File: config.mk
export PLATFORM = ihp-sg13g2
export DESIGN_NAME = data_mem_access_unit
export DESIGN_NICKNAME = d
export VERILOG_FILES = /design/src/rtl/data_mem_access_unit.sv
export SDC_FILE = /design/constraint.sdc
export NUM_CORES = 1
export LEC_CHECK = 0
export BUFFER_PORTS_ARGS = -buffer_cell sg13g2_buf_2
export CORE_UTILIZATION = 50
export DETAILED_ROUTE_END_ITERATION = 10
export GPL_TIMING_DRIVEN = 0
export PLACE_DENSITY = 0.8
export SYNTH_ARGS = -nofsm -noshare
export SYNTH_HDL_FRONTEND = slang
export SYNTH_SLANG_ARGS = --single-unit
export TNS_END_PERCENT = 10
File: constraint.sdc
create_clock -name clk -period 2 [get_ports clk]
set_clock_uncertainty 0.2 [all_clocks]
set_input_delay 0.4 -clock clk [delete_from_list [all_inputs] [get_ports clk]]
set_output_delay 0.4 -clock clk [all_outputs]
set_load 0.1 [all_outputs]
File: src/rtl/data_mem_access_unit.sv
// ---------------------------------------------------------------------------
// data_mem_access_unit
//
// Load/store access unit between the multi-cycle CPU MEM state and the data
// RAM. It accepts one request per instruction, builds byte enables and
// lane-replicated write data, runs a req/ack handshake against a wait-stated
// memory and returns sign- or zero-extended load data to write-back.
// The memory is little-endian: byte 0 is bits [7:0] of the word.
//
// Optional feature (compile-time macro MISALIGN_TRAP_EN):
//   defined   : misaligned half/word accesses skip the bus and finish with
//               err=1, load_data=0.
//   undefined : misaligned half/word addresses are aligned down and the
//               access proceeds normally with err=0.
//
// Parameters
//   TIMEOUT       cycles spent in ACCESS without mem_ack before abort (1..255)
//
// Ports
//   clk           in   1   clock, rising edge
//   reset_n       in   1   asynchronous active-low reset
//   i_start       in   1   one-cycle request pulse
//   i_op_load     in   1   access is a load
//   i_op_store    in   1   access is a store (wins if both ops are set)
//   i_size        in   2   00 byte, 01 half, 10/11 word
//   i_sign_ext    in   1   1 sign-extend loads, 0 zero-extend
//   i_addr        in   32  byte address
//   i_store_data  in   32  right-aligned store operand
//   o_busy        out  1   access in progress (cycle after start .. RESP)
//   o_done        out  1   one-cycle completion pulse
//   o_load_data   out  32  extended load result, held until next start
//   o_err         out  1   timeout / misalign flag, valid with o_done
//   o_mem_req     out  1   memory request, held until mem_ack or timeout
//   o_mem_we      out  1   1 store, 0 load
//   o_mem_addr    out  32  word address
//   o_mem_be      out  4   byte enables
//   o_mem_wdata   out  32  lane-replicated store data
//   i_mem_rdata   in   32  read word, sampled with mem_ack
//   i_mem_ack     in   1   memory completion
// ---------------------------------------------------------------------------
module data_mem_access_unit #(
  parameter int unsigned TIMEOUT = 255
) (
  input  logic        clk,
  input  logic        reset_n,
  input  logic        i_start,
  input  logic        i_op_load,
  input  logic        i_op_store,
  input  logic [1:0]  i_size,
  input  logic        i_sign_ext,
  input  logic [31:0] i_addr,
  input  logic [31:0] i_store_data,
  output logic        o_busy,
  output logic        o_done,
  output logic [31:0] o_load_data,
  output logic        o_err,
  output logic        o_mem_req,
  output logic        o_mem_we,
  output logic [31:0] o_mem_addr,
  output logic [3:0]  o_mem_be,
  output logic [31:0] o_mem_wdata,
  input  logic [31:0] i_mem_rdata,
  input  logic        i_mem_ack
);

  typedef enum logic [1:0] {
    S_IDLE   = 2'd0,
    S_ACCESS = 2'd1,
    S_RESP   = 2'd2
  } state_t;

  // Counter value seen in the last allowed ACCESS cycle.
  localparam logic [7:0] CNT_LAST = 8'(TIMEOUT - 1);

  state_t      r_state;
  state_t      w_next;

  logic [31:0] r_addr;
  logic [1:0]  r_size;
  logic        r_sign;
  logic        r_store;
  logic        r_load;
  logic [31:0] r_wdata;
  logic [7:0]  r_cnt;
  logic        r_err;
  logic [31:0] r_load_data;

  logic        w_accept;
  logic        w_op_any;
  logic        w_misalign;
  logic        w_timeout;
  logic [3:0]  w_be;
  logic [31:0] w_wdata;
  logic [31:0] w_load_ext;

  // ---------------------------------------------------------------------
  // Helper functions
  // ---------------------------------------------------------------------

  // Clear the low address bits a half or word access cannot use.
  function automatic logic [31:0] align_addr(input logic [31:0] a,
                                             input logic [1:0]  sz);
    logic [31:0] res;
    case (sz)
      2'b00:   res = a;
      2'b01:   res = {a[31:1], 1'b0};
      default: res = {a[31:2], 2'b00};
    endcase
    return res;
  endfunction

  function automatic logic [3:0] byte_enables(input logic [1:0] lane,
                                              input logic [1:0] sz);
    logic [3:0] res;
    case (sz)
      2'b00:   res = 4'b0001 << lane;
      2'b01:   res = lane[1] ? 4'b1100 : 4'b0011;
      default: res = 4'b1111;
    endcase
    return res;
  endfunction

  // Replicating the operand lets the enables alone pick the target lane.
  function automatic logic [31:0] replicate_wdata(input logic [31:0] d,
                                                  input logic [1:0]  sz);
    logic [31:0] res;
    case (sz)
      2'b00:   res = {4{d[7:0]}};
      2'b01:   res = {2{d[15:0]}};
      default: res = d;
    endcase
    return res;
  endfunction

  function automatic logic [31:0] extract_load(input logic [31:0] word,
                                               input logic [1:0]  lane,
                                               input logic [1:0]  sz,
                                               input logic        sext);
    logic [7:0]  b;
    logic [15:0] h;
    logic [31:0] res;
    case (lane)
      2'd0:    b = word[7:0];
      2'd1:    b = word[15:8];
      2'd2:    b = word[23:16];
      default: b = word[31:24];
    endcase
    h = lane[1] ? word[31:16] : word[15:0];
    case (sz)
      2'b00:   res = {{24{sext & b[7]}}, b};
      2'b01:   res = {{16{sext & h[15]}}, h};
      default: res = word;
    endcase
    return res;
  endfunction

  // ---------------------------------------------------------------------
  // Request decode
  // ---------------------------------------------------------------------
  assign w_accept = (r_state == S_IDLE) && i_start;
  assign w_op_any = i_op_load | i_op_store;

`ifdef MISALIGN_TRAP_EN
  // Size 11 is handled as a word, hence the test on i_size[1].
  assign w_misalign = ((i_size == 2'b01) && i_addr[0]) ||
                      (i_size[1] && (i_addr[1:0] != 2'b00));
`else
  assign w_misalign = 1'b0;
`endif

  assign w_timeout  = (r_cnt == CNT_LAST);
  assign w_be       = byte_enables(r_addr[1:0], r_size);
  assign w_wdata    = replicate_wdata(r_wdata, r_size);
  assign w_load_ext = extract_load(i_mem_rdata, r_addr[1:0], r_size, r_sign);

  // ---------------------------------------------------------------------
  // FSM: state register
  // ---------------------------------------------------------------------
  always_ff @(posedge clk or negedge reset_n) begin
    if (!reset_n) begin
      r_state <= S_IDLE;
    end else begin
      r_state <= w_next;
    end
  end

  // ---------------------------------------------------------------------
  // FSM: next-state logic
  // ---------------------------------------------------------------------
  always_comb begin
    w_next = r_state;
    case (r_state)
      S_IDLE: begin
        if (i_start) begin
          if (w_op_any && !w_misalign) begin
            w_next = S_ACCESS;
          end else begin
            w_next = S_RESP;
          end
        end
      end
      S_ACCESS: begin
        // An ack in the final allowed cycle still counts as success.
        if (i_mem_ack || w_timeout) begin
          w_next = S_RESP;
        end
      end
      S_RESP: begin
        w_next = S_IDLE;
      end
      default: begin
        w_next = S_IDLE;
      end
    endcase
  end

  // ---------------------------------------------------------------------
  // FSM: outputs
  // ---------------------------------------------------------------------
  always_comb begin
    o_busy      = 1'b0;
    o_done      = 1'b0;
    o_mem_req   = 1'b0;
    o_mem_we    = 1'b0;
    o_mem_be    = 4'b0000;
    o_mem_wdata = 32'd0;
    o_mem_addr  = {r_addr[31:2], 2'b00};
    o_load_data = r_load_data;
    o_err       = r_err;
    case (r_state)
      S_ACCESS: begin
        o_busy      = 1'b1;
        o_mem_req   = 1'b1;
        o_mem_we    = r_store;
        o_mem_be    = w_be;
        o_mem_wdata = r_store ? w_wdata : 32'd0;
      end
      S_RESP: begin
        o_busy = 1'b1;
        o_done = 1'b1;
      end
      default: begin
      end
    endcase
  end

  // ---------------------------------------------------------------------
  // Request capture: everything the bus cycle needs is frozen on start so
  // the mem_* outputs stay stable while the CPU moves on.
  // ---------------------------------------------------------------------
  always_ff @(posedge clk or negedge reset_n) begin
    if (!reset_n) begin
      r_addr  <= 32'd0;
      r_size  <= 2'b00;
      r_sign  <= 1'b0;
      r_store <= 1'b0;
      r_load  <= 1'b0;
      r_wdata <= 32'd0;
    end else if (w_accept) begin
      r_addr  <= align_addr(i_addr, i_size);
      r_size  <= i_size;
      r_sign  <= i_sign_ext;
      r_store <= i_op_store;
      r_load  <= i_op_load & ~i_op_store;
      r_wdata <= i_store_data;
    end
  end

  // ---------------------------------------------------------------------
  // Timeout counter: zero outside ACCESS, so it starts from zero on entry.
  // ---------------------------------------------------------------------
  always_ff @(posedge clk or negedge reset_n) begin
    if (!reset_n) begin
      r_cnt <= 8'd0;
    end else if (r_state == S_ACCESS) begin
      r_cnt <= r_cnt + 8'd1;
    end else begin
      r_cnt <= 8'd0;
    end
  end

  // ---------------------------------------------------------------------
  // Result registers: err and load_data settle on entry to RESP and are
  // held afterwards; a completed store leaves load_data as it was.
  // ---------------------------------------------------------------------
  always_ff @(posedge clk or negedge reset_n) begin
    if (!reset_n) begin
      r_err       <= 1'b0;
      r_load_data <= 32'd0;
    end else if (w_accept) begin
      if (!w_op_any) begin
        r_err       <= 1'b0;
        r_load_data <= 32'd0;
      end else if (w_misalign) begin
        r_err       <= 1'b1;
        r_load_data <= 32'd0;
      end else begin
        r_err <= 1'b0;
      end
    end else if (r_state == S_ACCESS) begin
      if (i_mem_ack) begin
        r_err <= 1'b0;
        if (r_load) begin
          r_load_data <= w_load_ext;
        end
      end else if (w_timeout) begin
        r_err       <= 1'b1;
        r_load_data <= 32'd0;
      end
    end
  end

endmodule

==> results of run 1 <==
## cells by family (layout without fill, tap and decap cells)
kind of cell | Yosys count | after routing | share of synthesized area, %
and+or+nand+nor | 151 | 151 | 12.1
AOI/OAI and AO/OA | 123 | 123 | 12.2
DFF | 112 | 112 | 53.7
muxes | 78 | 78 | 13.9
buffers and inverters | 78 | 355 | 7.02
xor gates and xnor gates | 7 | 7 | 0.995
other | 1 | 2 | 0.0711
## placed cells by master, fill, tap and decap left out, drive strengths merged, types with 2 or more instances in the layout
cell type	instances
xor2	5
a21oi	56
a22oi	8
o21ai	35
xnor2	2
nand3	5
or2	4
nor2	32
nand2	68
dfrbpq	112
inv	8
and4	2
buf	347
and2	20
a221oi	10
tielo	2
a21o	14
nand2b	4
nor2b	12
mux2	78
## per-stage QoR
| step | hold WS [ns] | cell area [um2] | cells | total power [mW] | utilization, % |
|---|---|---|---|---|---|
| floorplan | 0.0631 | 10200 | 551 | 7.87 | - |
| global placement | 0.0723 | 12100 | 758 | 8.80 | 60.7 |
| detailed placement | 0.0772 | 12500 | 809 | 8.99 | 62.5 |
| CTS | 0.0697 | 13700 | 827 | 11.0 | 69.0 |
| global route | 0.0645 | 13900 | 828 | 11.5 | 69.8 |
| finish | 0.0829 | 13900 | 828 | 11.2 | 69.8 |
## timing repair
action	in CTS	in global routing
gates resized for setup	90	28
endpoints found under the hold margin	0	0
pin swaps	3	2
setup buffers	1	1
endpoints found under the setup margin	35	35
gates cloned	0	0
hold buffers	0	0
## per-layer routing
metal / up-vias / global-route usage, % / part of all wire (%)
Metal5: - / 0 / 0.10
Metal2: 2370 / 27.2 / 51
Metal3: 191 / 17.3 / 44
Metal1: 2499 / - / -
Metal4: 2 / 0.500 / 4.6
## path summary, 6_finish.rpt
kind / endpoint / slack (ns) / depth (start not counted) / startpoint
max in group asynchronous: o_load_data[29] / 0.40 / 5 / reset_n
min in group asynchronous: o_load_data[6] / 0.32 / 2 / reset_n
worst min register to register: o_load_data[24] / 0.09 / 2 / o_load_data[24]
worst min-delay path: r_addr[0] / 0.08 / 3 / i_addr[0]
worst max register to register: o_load_data[4] / 0.34 / 10 / r_state[1]
worst max-delay path: o_mem_wdata[12] / 0.03 / 8 / r_state[1]
## worst register-to-register path, delay by kind of cell (launching register included)
family	cells	stage delay, ns
flip-flops	1	0.21
AND/OR/NAND/NOR	3	0.36
buffers and inverters	5	0.57
AO/OA/AOI/OAI	2	0.18
## area by class of cell
class	count	area, um2
plain buffers	70	702
clock buffers	17	749
fillers	905	6020
inverters	8	50.8
multi-input cells	359	4100
flip-flops and latches	112	5490
tie cells	2	14.5
repair buffers	260	2820
## power by group through the flow
stage                     Combinational [mW]  Clock [mW]  Sequential [mW]
after floorplan                         2.63           0             5.24
after global placement                  4.37           0             4.43
after detailed placement                4.54           0             4.44
after CTS                               4.77        1.84             4.44
after global routing                    5.09        1.91             4.51
final                                   4.89        1.82             4.44
## state kept, by name (all words and copies together), names as in the netlist
register / count
r_state: 2
r_wdata: 32
r_store: 1
o_load_data: 32
r_sign: 1
r_load: 1
r_addr: 32
r_cnt: 8
o_err: 1
r_size: 2
==> results.toml, run 1 <==
[sta]
rsz0062_at_grt = "yes"
layout_setup_ws_ns = 0.0306
final.setup.tns_ns = 0
fin_crit_ns = 1.97
drv_fanout = 1
setup_viol_count_final = 0
relSlewSlack_pct = 89.0
fin_crit_sh_pct = 98.5
tightest_slew_ns = 0.277
fmax_ghz = 0.508
slew_violations = 0
finalHoldViolCount = 0

[power]
pwr_density_cell_nw_per_um2 = 801
power_switching_mw = 4.34
internal_power_mw = 6.81
seqPwrFrac_pct = 39.9
swShare_pct = 38.9
comb_power_share_pct = 43.8
clockPowerShare_pct = 16.3
p_leak_nw = 505
ir_worst_vdd_mv = 7.97

[hold_path]
hp-class = "in2reg"

[logic_synthesis]
yosysUniqueCellTypes = 34
syn_area_um2 = 10200
synth_area_leader_cell = "dfrbpq_1"
syn_avg_cell_area_um2 = 18.6
synth_cells = 550
yosys_register_bits = 112
yosysWarningCount = 1
synthTopCellsByCount = "dfrbpq_1, mux2_1, nand2_1"
synth_flop_cell = "dfrbpq_1"
yosysSeqAreaShare_pct = 53.7
yosys-top-cells-area = "dfrbpq_1, mux2_1, a21oi_1"
yosysTopAreaCellShare_pct = 53.7
yosysMostFrequentCell = "dfrbpq_1"

[placement]
port_buffers = 207
dpl.hpwl_um = 21100
place_ws_ns = -0.0169
gp_congestion = 0.585

[clock_tree]
clock-sinks = 112
clk_latency_ns = 0.29
cts-htree-levels = 4
numCtsBuffers = 17
cts.clk_slew.worst_paths_ns = 0.03
root_buffer = "buf_8"
cts_buffer_depth = 2
cts_tree = "done"

[floorplan]
rows = 37
ios = 210
tapCellCount = 0
core_um2 = 19900
die_w_um = 178
start_util_pct = 51.2
die_y_um = 178
die-area_um2 = 31700

[setup_path]
worstPathMaxFanout = 8
startpoint_type = "flop"
crit_slowest_cell = "dfrbpq_1"
crit_buf_inv = 5
critPathRequiredTime_ns = 1.40
crit_path_frequent_cell = "buf_8"
max_stage_delay_ns = 0.20
crit_chain = "nand2b_2 > inv_4 > buf_4 > nand2_2 > buf_2 > buf_8 > a21oi_2 > buf_8"
path_class = "reg2out"
end_kind = "output pin"
crit_family = "buffers and inverters"
arrival_ns = 1.37

[routing]
drtIter0Drc = 345
wl_per_cell_um = 32.1
wl_metal2_um = 13600
wirelength_um = 26600
drc = 0
viasPerCell = 6.11
dr.pass1.iters = 4
wl_metal4_um = 1230
vias = 5062
ant_nets = 0
route.metal3.wl_um = 11800

[outcome]
violations = "max-fanout violations"
outcome = "finished, violations left"

[job]
max_cap_violations = 0

[grt]
grt_pass1_wl_um = 38600
antenna_found_initial = 0
first_global_vias = 5238
overflow = 0
grt_max_degree = 17
grt.total_usage_pct = 11.0

[cells_and_area]
drive_above_1_share_pct = 36.1
insertedDiodeCount = 0
nets = 935
area_growth_pct = 36.3
Note: power is estimated with default switching activity, not from simulation.
==> run 2: changes to the inputs <==
- CTS_BUF_LIST: unset -> sg13g2_buf_4 sg13g2_buf_8
==> results.toml, run 2 (synthesis results as in run 1) <==
[outcome]
outcome = "finished, violations left"
violations = "max-fanout violations"

[routing]
dr.pass1.iters = 4
wirelength_um = 26000
viasPerCell = 6.01
ant_nets = 0
wl_per_cell_um = 31.5
drtIter0Drc = 339
drc = 0
vias = 4971

[setup_path]
crit_slowest_cell = "dfrbpq_1"
path_class = "reg2out"
r2r_setup_slack_ns = 0.37
timing.rr.start = "r_state[1]"
max_stage_delay_ns = 0.20
crit_chain = "nand2b_2 > inv_4 > buf_4 > nand2_2 > buf_2 > buf_4 > a21oi_1 > buf_8"
reg2reg_to = "o_load_data[4]"
startpoint_type = "flop"
end_kind = "output pin"
crit_path_frequent_cell = "buf_4"
reg2reg_depth = 10
arrival_ns = 1.33
critPathRequiredTime_ns = 1.40
worstPathMaxFanout = 8

[cells_and_area]
layout_common_cells = "buf_2, dfrbpq_1, buf_1"
post-route-cell-area_um2 = 13400
insertedDiodeCount = 0
utilization_pct = 67.3
nets = 934
drive_above_1_share_pct = 34.5
area_growth_pct = 31.3
final_common_cell = "buf_2"

[placement]
port_buffers = 207
place_ws_ns = -0.0169
dpl_cell_area_um2 = 12500
dpl.hpwl_um = 21100
gp_congestion = 0.585

[clock_tree]
cts-htree-levels = 4
clk_latency_ns = 0.23
numCtsBuffers = 17
cts_tree = "done"
root_buffer = "buf_8"
cts.clk_slew.worst_paths_ns = 0.03
cts-hold-fix-buffers = 0
clock-sinks = 112
cts_buffer_depth = 2

[power]
pwr_density_cell_nw_per_um2 = 773
ir_worst_vdd_mv = 7.97
finalPower_mw = 10.4
power_switching_mw = 4.19
clockPowerShare_pct = 11.0
swShare_pct = 40.5
comb_power_share_pct = 46.2
internal_power_mw = 6.17
p_leak_nw = 518
seqPwrFrac_pct = 42.7

[hold_path]
min_from = "o_load_data[3]"
min_to = "o_load_data[3]"
hp-class = "reg2reg"
worstHoldPathCells = 2

[sta]
slew_violations = 0
fmax_ghz = 0.519
fin_crit_sh_pct = 96.3
setup_viol_count_final = 0
finalHoldViolCount = 0
fin_crit_ns = 1.93
relSlewSlack_pct = 88.1
layout_setup_ws_ns = 0.0739
tightest_slew_ns = 0.299
rsz0062_at_grt = "yes"
drv_fanout = 1

[grt]
first_global_vias = 5214
overflow = 0
grt.total_usage_pct = 10.7
grt_max_degree = 17
grt_pass1_wl_um = 37600
antenna_found_initial = 0

[floorplan]
core_um2 = 19900
start_util_pct = 51.2
tapCellCount = 0
die_w_um = 178
die_y_um = 178
ios = 210
rows = 37
die-area_um2 = 31700

[job]
max_cap_violations = 0
-- run 2: timing repair --
| action | 4_1_cts | 5_1_grt |
|---|---|---|
| gates resized for setup | 53 | 39 |
| pin swaps | 1 | 3 |
| setup endpoints to repair | 32 | 33 |
| setup buffers | 1 | 0 |
| endpoints found under the hold margin | 0 | 0 |
-- run 2: worst max path at each step --
stage / start / endpoint / slack, ns
after floorplan: r_state[1] / o_mem_wdata[0] / -0.008
after global placement: reset_n / o_load_data[28] / -0.17
after detailed placement: r_size[0] / o_mem_be[3] / -0.02
after CTS: r_size[1] / o_mem_wdata[26] / 0.004
after global routing: r_state[1] / o_mem_wdata[29] / -0.01
final: r_state[1] / o_mem_wdata[29] / 0.07
-- run 2: critical path, delay by kind of cell (launching register included) --
family | cells | cell delay [ns]
buffers and inverters | 5 | 0.52
AO/OA/AOI/OAI | 1 | 0.12
AND/OR/NAND/NOR | 2 | 0.25
flip-flops | 1 | 0.20
-- run 2: metal layers --
| layer | wire (um) | GRT usage, % | share of wire, % | vias up |
|---|---|---|---|---|
| Metal5 | 0 | 0 | 0 | - |
| Metal4 | 1090 | 0.343 | 4.2 | 0 |
| Metal3 | 11900 | 17.6 | 46 | 165 |
| Metal2 | 13100 | 25.8 | 50 | 2311 |
| Metal1 | - | - | - | 2495 |
-- run 2: metrics by stage --
step | cells | hold slack [ns] | TNS, ns
finish | 827 | 0.0888 | 0
global route | 827 | 0.0944 | -0.0233
CTS | 827 | 0.0879 | 0
detailed placement | 809 | 0.0772 | -0.0169
global placement | 758 | 0.0723 | -15.04
floorplan | 551 | 0.0631 | -0.0604
-- run 2: power groups by stage --
stage | registers (mW) | logic, mW | clock network [mW]
finish | 4.43 | 4.79 | 1.14
global route | 4.50 | 4.99 | 1.23
CTS | 4.43 | 4.65 | 1.16
detailed placement | 4.44 | 4.54 | 0
global placement | 4.43 | 4.37 | 0
floorplan | 5.24 | 2.63 | 0
-- run 2: cell type report --
class / instances / area, um2
tie: 2 / 14.5
multi-input combinational: 359 / 4040
clock buffer: 17 / 401
sequential: 112 / 5490
inverter: 8 / 50.8
buffer: 70 / 686
timing repair buffer: 259 / 2730
fill: 955 / 6520
